==> src/rtl/noc_params.sv <==
// Shared NoC parameters and types: mesh geometry, VC count, flit layout,
// and the local injector FSM state encoding.
package noc_params;

    localparam int MESH_SIZE_X      = 3;
    localparam int MESH_SIZE_Y      = 3;
    localparam int DEST_ADDR_SIZE_X = $clog2(MESH_SIZE_X);
    localparam int DEST_ADDR_SIZE_Y = $clog2(MESH_SIZE_Y);
    localparam int VC_NUM           = 4;
    localparam int VC_SIZE          = $clog2(VC_NUM);
    localparam int FLIT_DATA_SIZE   = 16;

    typedef enum logic [1:0] {
        HEAD     = 2'd0,
        BODY     = 2'd1,
        TAIL     = 2'd2,
        HEADTAIL = 2'd3
    } flit_label_t;

    typedef struct packed {
        flit_label_t               flit_label;
        logic [VC_SIZE-1:0]        vc_id;
        logic [FLIT_DATA_SIZE-1:0] payload;
    } flit_t;

    typedef enum logic [1:0] {
        INJ_IDLE  = 2'd0,
        INJ_ALLOC = 2'd1,
        INJ_SEND  = 2'd2
    } inj_state_t;

    // Head payload, low bits upward: dst_y, dst_x, src_y, src_x; zero above.
    function automatic logic [FLIT_DATA_SIZE-1:0] head_payload(
        input logic [DEST_ADDR_SIZE_X-1:0] src_x,
        input logic [DEST_ADDR_SIZE_Y-1:0] src_y,
        input logic [DEST_ADDR_SIZE_X-1:0] dst_x,
        input logic [DEST_ADDR_SIZE_Y-1:0] dst_y
    );
        return FLIT_DATA_SIZE'({src_x, src_y, dst_x, dst_y});
    endfunction

endpackage

==> src/rtl/router2router.sv <==
// Router-to-router link: flit plus valid downstream, per-VC on/off credit
// and allocatable flags upstream.
interface router2router;
    import noc_params::*;

    flit_t               data;
    logic                is_valid;
    logic [VC_NUM-1:0]   is_on_off;
    logic [VC_NUM-1:0]   is_allocatable;

    modport upstream (
        output data,
        output is_valid,
        input  is_on_off,
        input  is_allocatable
    );

    modport downstream (
        input  data,
        input  is_valid,
        output is_on_off,
        output is_allocatable
    );
endinterface

==> src/rtl/inj_vc_select.sv <==
// Fixed-priority downstream VC picker: lowest-index VC that is allocatable
// and not already claimed by a recently issued head.
module inj_vc_select
    import noc_params::*;
(
    input  logic [VC_NUM-1:0]  i_allocatable,
    input  logic [VC_NUM-1:0]  i_pending,
    output logic               o_valid,
    output logic [VC_SIZE-1:0] o_vc
);

    logic [VC_NUM-1:0] w_eligible;

    assign w_eligible = i_allocatable & ~i_pending;
    assign o_valid    = |w_eligible;

    // Scan high to low so the lowest eligible index is the last one written.
    always_comb begin
        o_vc = '0;
        for (int v = VC_NUM - 1; v >= 0; v--) begin
            if (w_eligible[v]) begin
                o_vc = VC_SIZE'(v);
            end
        end
    end

endmodule

==> src/rtl/local_injector.sv <==
// Packet-source endpoint driving a router LOCAL port: request -> VC pick -> flits.
// Define LOCAL_INJECTOR_STATS_EN to build the flit/packet/stall counters.
module local_injector
    import noc_params::*;
#(
    parameter int X_CURRENT = MESH_SIZE_X / 2,
    parameter int Y_CURRENT = MESH_SIZE_Y / 2,
    parameter int LEN_W     = 4,
    parameter int CNT_W     = 16
) (
    input  logic                        clk,
    input  logic                        rst,
    router2router.upstream              router_if_up,
    input  logic                        pkt_valid_i,
    output logic                        pkt_ready_o,
    input  logic [DEST_ADDR_SIZE_X-1:0] pkt_dest_x_i,
    input  logic [DEST_ADDR_SIZE_Y-1:0] pkt_dest_y_i,
    input  logic [LEN_W-1:0]            pkt_len_i,
    input  logic [7:0]                  pkt_id_i,
    output logic                        dest_err_o,
    output logic [CNT_W-1:0]            flits_sent_o,
    output logic [CNT_W-1:0]            pkts_sent_o,
    output logic [CNT_W-1:0]            stall_cycles_o,
    output inj_state_t                  dbg_state_o
);

    localparam logic [DEST_ADDR_SIZE_X-1:0] SRC_X = DEST_ADDR_SIZE_X'(X_CURRENT);
    localparam logic [DEST_ADDR_SIZE_Y-1:0] SRC_Y = DEST_ADDR_SIZE_Y'(Y_CURRENT);

    inj_state_t                  r_state;
    inj_state_t                  w_next_state;
    logic                        r_rst_done;
    logic                        r_dest_err;
    logic [DEST_ADDR_SIZE_X-1:0] r_dest_x;
    logic [DEST_ADDR_SIZE_Y-1:0] r_dest_y;
    logic [LEN_W-1:0]            r_len;
    logic [7:0]                  r_id;
    logic [LEN_W-1:0]            r_k;
    logic [VC_SIZE-1:0]          r_cur_vc;
    logic [VC_NUM-1:0]           r_pending;
    flit_t                       r_flit;
    logic                        r_valid;

    logic                        w_accept;
    logic                        w_dest_bad;
    logic [LEN_W-1:0]            w_len_fix;
    logic                        w_sel_valid;
    logic [VC_SIZE-1:0]          w_sel_vc;
    logic                        w_on_off;
    logic                        w_issue;
    logic                        w_last;
    logic [VC_NUM-1:0]           w_head_mask;
    flit_t                       w_flit;

    inj_vc_select u_vc_select (
        .i_allocatable (router_if_up.is_allocatable),
        .i_pending     (r_pending),
        .o_valid       (w_sel_valid),
        .o_vc          (w_sel_vc)
    );

    // Ready is held low for the first edge after reset release.
    assign pkt_ready_o = (r_state == INJ_IDLE) && r_rst_done;
    assign w_accept    = pkt_valid_i && pkt_ready_o;
    assign w_dest_bad  = ({1'b0, pkt_dest_x_i} >= (DEST_ADDR_SIZE_X + 1)'(MESH_SIZE_X)) ||
                         ({1'b0, pkt_dest_y_i} >= (DEST_ADDR_SIZE_Y + 1)'(MESH_SIZE_Y));
    assign w_len_fix   = (pkt_len_i == '0) ? LEN_W'(1) : pkt_len_i;
    assign w_on_off    = router_if_up.is_on_off[r_cur_vc];
    assign w_last      = (r_k == r_len - LEN_W'(1));
    assign w_head_mask = (w_issue && (r_k == '0)) ? (VC_NUM'(1) << r_cur_vc) : '0;

    always_comb begin
        w_next_state = r_state;
        w_issue      = 1'b0;
        case (r_state)
            INJ_IDLE: begin
                if (w_accept && !w_dest_bad) begin
                    w_next_state = INJ_ALLOC;
                end
            end
            INJ_ALLOC: begin
                if (w_sel_valid) begin
                    w_next_state = INJ_SEND;
                end
            end
            INJ_SEND: begin
                if (w_on_off) begin
                    w_issue = 1'b1;
                    if (w_last) begin
                        w_next_state = INJ_IDLE;
                    end
                end
            end
            default: w_next_state = INJ_IDLE;
        endcase
    end

    always_comb begin
        w_flit         = '0;
        w_flit.vc_id   = r_cur_vc;
        w_flit.payload = FLIT_DATA_SIZE'({r_id, r_k});
        if (r_len == LEN_W'(1)) begin
            w_flit.flit_label = HEADTAIL;
        end else if (r_k == '0) begin
            w_flit.flit_label = HEAD;
        end else if (w_last) begin
            w_flit.flit_label = TAIL;
        end else begin
            w_flit.flit_label = BODY;
        end
        if ((w_flit.flit_label == HEAD) || (w_flit.flit_label == HEADTAIL)) begin
            w_flit.payload = head_payload(SRC_X, SRC_Y, r_dest_x, r_dest_y);
        end
    end

    always_ff @(posedge clk or posedge rst) begin
        if (rst) begin
            r_state    <= INJ_IDLE;
            r_rst_done <= 1'b0;
            r_dest_err <= 1'b0;
            r_dest_x   <= '0;
            r_dest_y   <= '0;
            r_len      <= '0;
            r_id       <= '0;
            r_k        <= '0;
            r_cur_vc   <= '0;
            r_pending  <= '0;
            r_flit     <= '0;
            r_valid    <= 1'b0;
        end else begin
            r_state    <= w_next_state;
            r_rst_done <= 1'b1;
            r_dest_err <= w_accept && w_dest_bad;
            if (w_accept && !w_dest_bad) begin
                r_dest_x <= pkt_dest_x_i;
                r_dest_y <= pkt_dest_y_i;
                r_len    <= w_len_fix;
                r_id     <= pkt_id_i;
            end
            if ((r_state == INJ_ALLOC) && w_sel_valid) begin
                r_cur_vc <= w_sel_vc;
                r_k      <= '0;
            end else if (w_issue) begin
                r_k <= r_k + LEN_W'(1);
            end
            // A VC stays claimed until the router drops its allocatable flag.
            r_pending <= (r_pending & router_if_up.is_allocatable) | w_head_mask;
            r_valid   <= w_issue;
            if (w_issue) begin
                r_flit <= w_flit;
            end
        end
    end

    assign router_if_up.data     = r_flit;
    assign router_if_up.is_valid = r_valid;
    assign dest_err_o            = r_dest_err;
    assign dbg_state_o           = r_state;

`ifdef LOCAL_INJECTOR_STATS_EN
    logic [CNT_W-1:0] r_flits_sent;
    logic [CNT_W-1:0] r_pkts_sent;
    logic [CNT_W-1:0] r_stall_cycles;
    logic             w_stall;

    assign w_stall = ((r_state == INJ_ALLOC) && !w_sel_valid) ||
                     ((r_state == INJ_SEND) && !w_on_off);

    always_ff @(posedge clk or posedge rst) begin
        if (rst) begin
            r_flits_sent   <= '0;
            r_pkts_sent    <= '0;
            r_stall_cycles <= '0;
        end else begin
            if (w_issue) begin
                r_flits_sent <= r_flits_sent + CNT_W'(1);
            end
            if (w_issue && w_last) begin
                r_pkts_sent <= r_pkts_sent + CNT_W'(1);
            end
            if (w_stall) begin
                r_stall_cycles <= r_stall_cycles + CNT_W'(1);
            end
        end
    end

    assign flits_sent_o   = r_flits_sent;
    assign pkts_sent_o    = r_pkts_sent;
    assign stall_cycles_o = r_stall_cycles;
`else
    assign flits_sent_o   = '0;
    assign pkts_sent_o    = '0;
    assign stall_cycles_o = '0;
`endif

endmodule

==> src/flat_wrapper.sv <==
// flat-port wrapper written by rule: the top's interface ports become plain ports
module local_injector_flat import noc_params::*;
#(
    parameter int X_CURRENT = MESH_SIZE_X / 2,
    parameter int Y_CURRENT = MESH_SIZE_Y / 2,
    parameter int LEN_W     = 4,
    parameter int CNT_W     = 16
)
  (clk, rst, pkt_valid_i, pkt_ready_o, pkt_dest_x_i, pkt_dest_y_i, pkt_len_i, pkt_id_i, dest_err_o, flits_sent_o, pkts_sent_o, stall_cycles_o, dbg_state_o, router_if_up_data, router_if_up_is_valid, router_if_up_is_on_off, router_if_up_is_allocatable);
  router2router router_if_up_i ();
  input  logic clk;
  input  logic rst;
  input  logic pkt_valid_i;
  output logic pkt_ready_o;
  input  logic [DEST_ADDR_SIZE_X-1:0] pkt_dest_x_i;
  input  logic [DEST_ADDR_SIZE_Y-1:0] pkt_dest_y_i;
  input  logic [LEN_W-1:0] pkt_len_i;
  input  logic [7:0] pkt_id_i;
  output logic dest_err_o;
  output logic [CNT_W-1:0] flits_sent_o;
  output logic [CNT_W-1:0] pkts_sent_o;
  output logic [CNT_W-1:0] stall_cycles_o;
  output inj_state_t dbg_state_o;
  output wire logic [$bits(router_if_up_i.data)-1:0] router_if_up_data;
  output wire logic [$bits(router_if_up_i.is_valid)-1:0] router_if_up_is_valid;
  input wire logic [$bits(router_if_up_i.is_on_off)-1:0] router_if_up_is_on_off;
  input wire logic [$bits(router_if_up_i.is_allocatable)-1:0] router_if_up_is_allocatable;
  assign router_if_up_data = router_if_up_i.data;
  assign router_if_up_is_valid = router_if_up_i.is_valid;
  assign router_if_up_i.is_on_off = router_if_up_is_on_off;
  assign router_if_up_i.is_allocatable = router_if_up_is_allocatable;
  local_injector #(.X_CURRENT(X_CURRENT), .Y_CURRENT(Y_CURRENT), .LEN_W(LEN_W), .CNT_W(CNT_W)) u_core (.clk(clk), .rst(rst), .router_if_up(router_if_up_i), .pkt_valid_i(pkt_valid_i), .pkt_ready_o(pkt_ready_o), .pkt_dest_x_i(pkt_dest_x_i), .pkt_dest_y_i(pkt_dest_y_i), .pkt_len_i(pkt_len_i), .pkt_id_i(pkt_id_i), .dest_err_o(dest_err_o), .flits_sent_o(flits_sent_o), .pkts_sent_o(pkts_sent_o), .stall_cycles_o(stall_cycles_o), .dbg_state_o(dbg_state_o));
endmodule
==> config.mk <==
export PLATFORM = ihp-sg13g2
export DESIGN_NAME = local_injector_flat
export DESIGN_NICKNAME = d
export VERILOG_FILES = /design/src/rtl/noc_params.sv /design/src/rtl/router2router.sv /design/src/rtl/inj_vc_select.sv /design/src/rtl/local_injector.sv /design/src/flat_wrapper.sv
export SDC_FILE = /design/constraint.sdc
export NUM_CORES = 1
export LEC_CHECK = 0
export ABC_AREA = 1
export CORE_MARGIN = 17
export CORE_UTILIZATION = 30
export DETAILED_ROUTE_END_ITERATION = 8
export DONT_BUFFER_PORTS = 1
export PLACE_DENSITY_LB_ADDON = 0.2
export SETUP_SLACK_MARGIN = 0.4
export SLEW_MARGIN = 30
export SYNTH_ARGS = -nofsm -noshare
export SYNTH_HDL_FRONTEND = slang
export SYNTH_SLANG_ARGS = --single-unit
==> constraint.sdc <==
create_clock -name clk -period 1.7 [get_ports clk]
set_input_delay 0.34 -clock clk [delete_from_list [all_inputs] [get_ports clk]]
set_output_delay 0.34 -clock clk [all_outputs]
set_load 0.02 [all_outputs]
==> results of run 1 <==
[metal layers]
| layer | track usage [%] | vias to the layer above | part of all wire, % |
|---|---|---|---|
| Metal5 | 0 | - | 0 |
| Metal4 | 0 | 0 | 0.59 |
| Metal3 | 8.53 | 8 | 49 |
| Metal2 | 10.2 | 732 | 50 |
| Metal1 | - | 905 | - |
[flip-flops by register name, summed over array words and instances, names as in the netlist]
name                          count
u_core.router_if_up.is_valid      1
u_core.r_dest_y                   2
u_core.r_pending                  4
u_core.dbg_state_o                2
u_core.r_id                       8
u_core.r_k                        4
u_core.r_rst_done                 1
u_core.r_len                      4
u_core.router_if_up.data         16
u_core.r_dest_x                   2
u_core.dest_err_o                 1
u_core.r_cur_vc                   2
[kinds of logic after synthesis]
logic type,after synthesis
and+or+nand+nor,103
buffers and inverters,87
DFF,47
AOI/OAI and AO/OA,37
muxes,11
xor gates and xnor gates,7
other,2
[cell usage in the layout, fill, tap and decap left out, drive strengths merged, types with 5 or more instances in the layout]
master  netlist  final
inv          29     30
buf          58     28
xnor2         5      5
nor2         37     37
a21oi        19     19
dfrbpq       47     47
nand2        41     41
o21ai        15     15
tielo         1     52
mux2         11     11
nand3        15     15
[per-stage QoR]
stage | hold WS (ns) | cell area [um^2] | worst slack [ns]
6_report | 0.206 | 4650 | 0.520
5_1_grt | 0.178 | 4650 | 0.393
4_1_cts | 0.191 | 4620 | 0.413
3_5_place_dp | 0.279 | 4470 | 0.390
3_3_place_gp | 0.276 | 4470 | 0.370
2_1_floorplan | 0.265 | 4880 | 0.666
[power breakdown]
group	total [mW]	internal, mW	switching, mW
logic	0.916	0.380	0.536
registers	2.45	2.11	0.338
clock network	0.436	0.196	0.239
[how the worst min path moves through the flow]
| stage | endpoint | slack, ns | cells after the start |
|---|---|---|---|
| after floorplan | u_core.r_pending[0]$_DFF_PP0_ | 0.27 | 2 |
| after global placement | u_core.r_pending[1]$_DFF_PP0_ | 0.28 | 2 |
| after detailed placement | u_core.r_pending[3]$_DFF_PP0_ | 0.28 | 2 |
| after CTS | u_core.r_pending[0]$_DFF_PP0_ | 0.19 | 2 |
| after global routing | u_core.dest_err_o$_DFF_PP0_ | 0.18 | 2 |
| final | u_core.dest_err_o$_DFF_PP0_ | 0.21 | 2 |
[area by class of cell]
type                       instances  area (um^2)  area share, %
multi-input combinational        158         1490           32.1
tie                               53          385           8.27
inverter                          29          181           3.90
sequential                        47         2300           49.5
timing repair buffer              19          151           3.24
clock inverter                     1         5.44          0.117
clock buffer                       9          131           2.81
[repair_timing]
action                     4_1_cts  5_1_grt
gates resized for setup          1        2
pin swaps                        0        1
setup buffers                    1        3
hold endpoints to repair         0        0
setup endpoints to repair        7       15
[worst max-delay path, cell delays in order (launching register included)]
cell and delay [ns]:
dfrbpq_1 0.26, inv_4 0.04, and3_1 0.20, nand2_2 0.09, nor2_2 0.13, buf_1 0.17
mux2_1 0.18
==> metrics.cfg, run 1 <==
[yosys]
synth_top_cell_area_share_pct = 51.1
synth.distinct_cells = 27
synth_comb_area_leader = simple AND/OR/NAND/NOR gates
yosysSeqAreaShare_pct = 51.1
synth_most_common_cell = buf_1
post_synth_inst_count = 294
synth_commonest_cells = buf_1, dfrbpq_1, nand2_1
synth_compound_area_share_pct = 7.68
synthXorXnorAreaFrac_pct = 2.25
synth-simple-area-share_pct = 18.8
synth.area.top_cells = dfrbpq_1, buf_1, nand2_1
synthMuxAreaShare_pct = 4.43
ys.flop_type = dfrbpq_1
netlist_area_mm2 = 0.00451
avgSynthCellArea_um2 = 15.3
ys_ff_latch = 47
yosys.area.top_type = dfrbpq_1
yosysWarnings = 1

[power]
vdd_drop_max_v = 0.00708
finalPower_mw = 3.80
leakage_nw = 616
power_density_mw_per_mm2 = 818

[setup_path]
startpoint_type = flip-flop
rr_worst_depth = 6
reg2reg_to = u_core.r_len[2]$_DFFE_PP0P_
path_class = reg2reg
crit_start = u_core.dbg_state_o[0]$_DFFE_PP0P_
endpoint = u_core.r_len[2]$_DFFE_PP0P_
critPathMaxFanout = 7
reg2reg_slack_ns = 0.52
r2r_start = u_core.dbg_state_o[0]$_DFFE_PP0P_
crit_path_end_kind = flip-flop
worstPathArrival_ns = 1.30
worstPathRequired_ns = 1.82

[worst_hold_path]
hold_class = in2reg
worstHoldStart = pkt_valid_i

[clock_tree]
cts.sinks = 47
cts.path.max_buffers = 2
cts_hold_buf = 0
path_clk_slew_ns = 0.05
cts_root_buf = buf_4
cts_inserted_buffers = 9
cts_tree = built
clk_latency_ns = 0.23
cts.htree.levels = 3

[route]
wl_metal2_mm = 4.17
drt_first_pass_iters = 4
final_antenna_net_count = 0
vias = 1645
drt-initial-drc-count = 40
viasPerCell = 5.21
wl_per_cell_um = 26.3
drc = 0
route.metal4.wl_um = 49
wl_metal3_mm = 4.09
routed_wl_mm = 8.31

[floorplan]
pin_count = 100
die_w_um = 157
initial_core_util_pct = 31.6
die_area_mm2 = 0.0245
num_rows = 31
die_h_um = 157
coreArea_mm2 = 0.0143
num_tap_cells = 0

[cells_and_area]
post-route-util_pct = 32.5
synthToLayoutAreaGrowth_pct = 3.10
nFillCells = 954
layout-drive-gt1-share_pct = 10.1
nNetsFinal = 344
instances_no_fill = 316
antenna_cells = 0

[global_routing]
grt_pass1_vias = 1862
grt_overflow = 0
grtUsageTotal_pct = 4.66
grt_max_degree = 9
antenna_found_initial = 0
grt_first_pass_wirelength_mm = 12.5

[run]
maxCapViolCount = 0

[sta]
timing.setup.tns_ns = 0
rsz0062_at_grt = yes
drv_fanout = 0
maxSlewViolCount = 0
max_clock_freq_ghz = 0.847
worstMarginPinSlew_ns = 0.233
finalSetupViolCount = 0
fin_skew_ns = 0.00535
post-route-period-util_pct = 69.4
period_minus_slack_ns = 1.18
finalHoldViolations = 0
maxSlewHeadroom_pct = 90.7

[placed_design]
dp_hpwl_mm = 6.80
placedCellCount = 302
port-buffer-count = 0
place_congestion = 0.558

[run_status]
outcome = finished, final reports clean

(Power assumes the default switching activity.)
==> run 2: changes to the inputs <==
==> constraint.sdc (replaced) <==
create_clock -name clk -period 1.25 [get_ports clk]
set_input_delay 0.25 -clock clk [delete_from_list [all_inputs] [get_ports clk]]
set_output_delay 0.25 -clock clk [all_outputs]
set_load 0.02 [all_outputs]
==> metrics.cfg, run 2 (synthesized netlist as in run 1, its figures left out) <==
[run_status]
outcome = finished, final reports clean

[route]
vias = 1699  ; +3.3%
routed_wl_mm = 8.72  ; +4.9%
drt_first_pass_iters = 4  ; unchanged
viasPerCell = 4.88  ; -6.2%
wl_per_cell_um = 25.1  ; -4.7%
drc = 0  ; unchanged
drt-initial-drc-count = 53  ; +33%
final_antenna_net_count = 0  ; unchanged

[clock_tree]
path_clk_slew_ns = 0.05  ; about the same
cts_inserted_buffers = 9  ; unchanged
cts.sinks = 47  ; unchanged
cts_root_buf = buf_4
clk_latency_ns = 0.23  ; about the same
cts_tree = built
cts.htree.levels = 3  ; unchanged
cts.path.max_buffers = 2  ; unchanged
cts_hold_buf = 0  ; unchanged

[cells_and_area]
nNetsFinal = 371  ; +7.8%
post-route-util_pct = 37.7  ; +5.2 points
synthToLayoutAreaGrowth_pct = 19.5
final_cell_mix = tielo, dfrbpq_1, nand2_1, buf_1, nor2_2
largest_reg_flops = 16  ; unchanged
final_common_cell = tielo
layout-drive-gt1-share_pct = 26.1  ; +16 points
antenna_cells = 0  ; unchanged
nFillCells = 920  ; -3.6%
final_area_mm2 = 0.00539  ; +16%

[global_routing]
grt_pass1_vias = 1885  ; +1.2%
antenna_found_initial = 0  ; unchanged
grt_max_degree = 9  ; unchanged
grt_first_pass_wirelength_mm = 13.0  ; +3.5%
grt_overflow = 0  ; unchanged
grtUsageTotal_pct = 4.84  ; +0.18 points

[power]
vdd_drop_max_v = 0.0180  ; +150%
finalPower_mw = 5.96  ; +57%
power_density_mw_per_mm2 = 1110  ; +35%
leakage_nw = 584  ; -5.2%

[sta]
drv_fanout = 0  ; unchanged
finalSetupViolCount = 0  ; unchanged
max_clock_freq_ghz = 0.955  ; +13%
maxSlewViolCount = 0  ; unchanged
fin_skew_ns = 0.00652  ; +0.00116 ns
post-route-period-util_pct = 83.8  ; +14 points
timing.setup.tns_ns = 0  ; unchanged
worstMarginPinSlew_ns = 0.251  ; +0.0177 ns
period_minus_slack_ns = 1.05  ; -0.133 ns
rsz0062_at_grt = yes
whs_ns = 0.116  ; -0.0901 ns
maxSlewHeadroom_pct = 90.0  ; -0.71 points
finalHoldViolations = 0  ; unchanged

[setup_path]
startpoint_type = flip-flop
critPathBufInv = 5  ; +3
path_cells = buf_1 > nor2_2 > nand2_2 > nand2_2 > nor2_2 > buf_1 > buf_1 > buf_1 > buf_1 > nand3b_1 > nand2_1 > nand2_2
slowest_delay_ns = 0.21  ; -0.05 ns
path_class = reg2reg
cpMostUsedCell = buf_1
cp_top_family = simple AND/OR/NAND/NOR gates
cpMaxStageDelayCell = dfrbpq_2
critPathMaxFanout = 5  ; -2
worstPathRequired_ns = 1.37  ; -0.45 ns
crit_path_end_kind = flip-flop
worstPathArrival_ns = 1.16  ; -0.14 ns

[floorplan]
num_rows = 31  ; unchanged
die_area_mm2 = 0.0245  ; unchanged
num_tap_cells = 0  ; unchanged
die_h_um = 157  ; unchanged
die_w_um = 157  ; unchanged
coreArea_mm2 = 0.0143  ; unchanged
pin_count = 100  ; unchanged
initial_core_util_pct = 31.6  ; unchanged

[placed_design]
port-buffer-count = 0  ; unchanged
placed_area_mm2 = 0.00463  ; +3.6%
place_congestion = 0.533  ; -4.4%
dp_hpwl_mm = 7.03  ; +3.3%

[run]
maxCapViolCount = 0  ; unchanged

[worst_hold_path]
hold_class = in2reg

-- run 2: worst reg2reg max path: stages (launching register included) --
cell      delay [ns]
dfrbpq_2        0.21
buf_1           0.08
nor2_2          0.06
nand2_2         0.05
nand2_2         0.03
nor2_2          0.04
buf_1           0.07
buf_1           0.06
buf_1           0.06
buf_1           0.06
nand3b_1        0.10
nand2_1         0.06
nand2_2         0.04
-- run 2: metal layers --
layer | GRT usage (%) | up-vias | wire, um
Metal5 | 0 | - | 0
Metal2 | 11.4 | 725 | 4640
Metal4 | 0 | 0 | 4
Metal3 | 8.26 | 3 | 4070
Metal1 | - | 971 | -
-- run 2: path summary, 6_finish.rpt --
| path | startpoint | to | slack, ns | depth (start not counted) |
|---|---|---|---|---|
| max reg2reg | u_core.r_cur_vc[0]$_DFFE_PP0P_ | u_core.dbg_state_o[1]$_DFFE_PP0P_ | 0.20 | 12 |
| min | pkt_len_i[3] | u_core.r_len[3]$_DFFE_PP0P_ | 0.12 | 2 |
| max in group asynchronous | rst | u_core.router_if_up.data[8]$_DFFE_PP0P_ | 0.73 | 3 |
| min reg2reg | u_core.r_pending[3]$_DFF_PP0_ | u_core.r_pending[3]$_DFF_PP0_ | 0.29 | 2 |
| max | u_core.r_cur_vc[0]$_DFFE_PP0P_ | u_core.dbg_state_o[1]$_DFFE_PP0P_ | 0.20 | 12 |
| min in group asynchronous | rst | u_core.r_id[1]$_DFFE_PP0P_ | 0.17 | 1 |
-- run 2: cell type report --
type	instances	area (um^2)	share of cell area, %
Clock inverter	1	5.44	0.101
Multi-Input combinational cell	158	1630	30.2
Timing Repair Buffer	46	695	12.9
Sequential cell	47	2320	43.0
Tie cell	53	385	7.14
Clock buffer	14	167	3.10
Inverter	29	192	3.57
-- run 2: timing repair --
action                                  in CTS  in global routing
setup buffers                               14                 12
endpoints found under the setup margin      43                 45
pin swaps                                    9                 12
resized for setup                           25                 23
-- run 2: report_power, final --
| part | internal (mW) | switching [mW] |
|---|---|---|
| clock | 0.312 | 0.335 |
| combinational | 1.03 | 0.916 |
| sequential | 2.89 | 0.476 |
| total | 4.23 | 1.73 |
-- run 2: metrics by stage --
stage / setup slack [ns] / std cells
3_3_place_gp: 0.131 / 307
5_1_grt: 0.109 / 348
6_report: 0.202 / 348
4_1_cts: 0.192 / 336
2_1_floorplan: 0.268 / 345
3_5_place_dp: 0.132 / 307
==> run 3: changes to the inputs <==
==> constraint.sdc (replaced) <==
create_clock -name clk -period 0.9 [get_ports clk]
set_input_delay 0.18 -clock clk [delete_from_list [all_inputs] [get_ports clk]]
set_output_delay 0.18 -clock clk [all_outputs]
set_load 0.02 [all_outputs]
==> metrics.cfg, run 3 (synthesized netlist as in run 1, its figures left out) <==
[setup_path]
crit_start = u_core.r_cur_vc[0]$_DFFE_PP0P_
reg2reg_to = u_core.router_if_up.data[6]$_DFFE_PP0P_
worstPathRequired_ns = 1.01  ; -0.36 ns
endpoint = u_core.router_if_up.data[6]$_DFFE_PP0P_
crit_path_end_kind = flip-flop
startpoint_type = flip-flop
path_class = reg2reg
rr_worst_depth = 9  ; -3
reg2reg_slack_ns = -0.13  ; -0.33 ns
r2r_start = u_core.r_cur_vc[0]$_DFFE_PP0P_
worstPathArrival_ns = 1.14  ; -0.02 ns
critPathMaxFanout = 8  ; +3

[route]
vias = 1781  ; +4.8%
top_layer_used = Metal4
wl_per_cell_um = 24.2  ; -3.3%
wl_metal3_mm = 4.27  ; +5.0%
route.metal4.wl_um = 40  ; +900%
drt_first_pass_iters = 4  ; unchanged
viasPerCell = 4.84  ; -0.87%
final_antenna_net_count = 0  ; unchanged
drc = 0  ; unchanged
wl_metal2_mm = 4.60  ; -0.86%
drt-initial-drc-count = 64  ; +21%
routed_wl_mm = 8.92  ; +2.3%

[run_status]
violations = setup timing
outcome = complete, but fails checks

[sta]
finalSetupViolCount = 42  ; +42
worst_slack_ns = -0.129  ; -0.331 ns
maxSlewHeadroom_pct = 89.7  ; -0.29 points
rsz0062_at_grt = yes
max_clock_freq_ghz = 0.972  ; +1.8%
post-route-period-util_pct = 114  ; +31 points
maxSlewViolCount = 0  ; unchanged
finalHoldViolations = 0  ; unchanged
whs_ns = 0.0290  ; -0.0871 ns
period_minus_slack_ns = 1.03  ; -0.0185 ns
worstMarginPinSlew_ns = 0.258  ; +0.00727 ns
drv_fanout = 0  ; unchanged
fin_skew_ns = 0.00778  ; +0.00126 ns

[power]
power_density_mw_per_mm2 = 1510  ; +37%
vdd_drop_max_v = 0.0226  ; +25%
leakage_nw = 574  ; -1.8%

[clock_tree]
cts_tree = built
clk_latency_ns = 0.24  ; about the same
cts.sinks = 47  ; unchanged
cts.htree.levels = 3  ; unchanged
cts_root_buf = buf_4
cts_hold_buf = 0  ; unchanged
cts_inserted_buffers = 9  ; unchanged
path_clk_slew_ns = 0.05  ; about the same
cts.path.max_buffers = 2  ; unchanged

[placed_design]
placedCellCount = 341  ; +11%
port-buffer-count = 0  ; unchanged
place_congestion = 0.529  ; -0.75%
dp_hpwl_mm = 6.95  ; -1.1%

[floorplan]
die_w_um = 157  ; unchanged
num_rows = 31  ; unchanged
die_h_um = 157  ; unchanged
coreArea_mm2 = 0.0143  ; unchanged
initial_core_util_pct = 31.6  ; unchanged
pin_count = 100  ; unchanged
die_area_mm2 = 0.0245  ; unchanged
num_tap_cells = 0  ; unchanged

[global_routing]
grt_overflow = 0  ; unchanged
antenna_found_initial = 0  ; unchanged
grtUsageTotal_pct = 5.00  ; +0.16 points
grt_max_degree = 9  ; unchanged
grt_pass1_vias = 1960  ; +4.0%
grt_first_pass_wirelength_mm = 13.2  ; +2.1%

[run]
maxCapViolCount = 0  ; unchanged

[cells_and_area]
antenna_cells = 0  ; unchanged
multiInputGateArea_mm2 = 0.00164  ; +0.45%
layout-drive-gt1-share_pct = 32.1  ; +5.9 points
instances_no_fill = 368  ; +5.7%
final_common_cell = tielo
synthToLayoutAreaGrowth_pct = 21.9
final_cell_mix = tielo, buf_1, nand2_1, nor2_2, dfrbpq_2
seqCellArea_mm2 = 0.00235  ; +1.4%
nFillCells = 939  ; +2.1%
nNetsFinal = 392  ; +5.7%
largest_reg_flops = 16  ; unchanged

[worst_hold_path]
hold_class = in2reg

==> run 3: cell count changes in the layout (fill, tap and decap cells not counted), sizes merged <==
cell  previous run  this run
buf             60        80
==> run 3: what timing repair did <==
item	in CTS	in global routing
pin swaps	7	9
gates resized for setup	41	17
endpoints found under the setup margin	67	67
setup buffers	9	4
==> run 3: worst min path at each step <==
stage                                              from                       endpoint  slack, ns  cells after the start
after floorplan           u_core.r_pending[0]$_DFF_PP0_  u_core.r_pending[0]$_DFF_PP0_       0.27                      2
after global placement    u_core.r_pending[3]$_DFF_PP0_  u_core.r_pending[3]$_DFF_PP0_       0.28                      2
after detailed placement                   pkt_len_i[3]    u_core.r_len[3]$_DFFE_PP0P_       0.28                      2
after CTS                                  pkt_len_i[3]    u_core.r_len[3]$_DFFE_PP0P_       0.02                      2
after global routing                       pkt_len_i[3]    u_core.r_len[3]$_DFFE_PP0P_      0.001                      2
final                                      pkt_len_i[3]    u_core.r_len[3]$_DFFE_PP0P_       0.03                      2
==> run 3: area by class of cell <==
| type | instances | share of cell area, % |
|---|---|---|
| clock buffer | 13 | 2.91 |
| clock inverter | 1 | 0.0990 |
| inverter | 29 | 3.53 |
| multi-input combinational | 158 | 29.8 |
| sequential | 47 | 42.7 |
| tie | 53 | 7.00 |
| timing repair buffer | 67 | 14.0 |
==> run 3: critical path, cell delays in order (launching register included) <==
cell	delay, ns
dfrbpq_2	0.22
nand2_2	0.07
o21ai_1	0.12
nor2_2	0.06
nor2b_2	0.08
buf_2	0.10
buf_8	0.09
buf_16	0.08
nor2_2	0.03
a21oi_1	0.06
==> run 3: layer usage <==
metal,vias to the layer above,global-route usage (%)
Metal1,1007,-
Metal2,759,11.6
Metal3,15,8.69
Metal4,0,0
Metal5,-,0
==> run 3: per-stage QoR <==
stage | utilization, % | TNS (ns) | area (um^2) | power (mW) | setup slack (ns)
final | 38.5 | -3.35 | 5500 | 8.32 | -0.129
after global routing | 38.5 | -7.09 | 5500 | 8.86 | -0.220
after CTS | 37.6 | -3.24 | 5370 | 8.20 | -0.138
after detailed placement | 34.7 | -2.83 | 4960 | 6.92 | -0.123
after global placement | 34.7 | -2.50 | 4960 | 6.91 | -0.120
after floorplan | - | -0.847 | 5050 | 6.37 | -0.0819
==> run 3: report_power, final <==
part           internal [mW]  switching (mW)
registers               4.07           0.634
clock network          0.421           0.484
logic                   1.39            1.32
total                   5.88            2.44
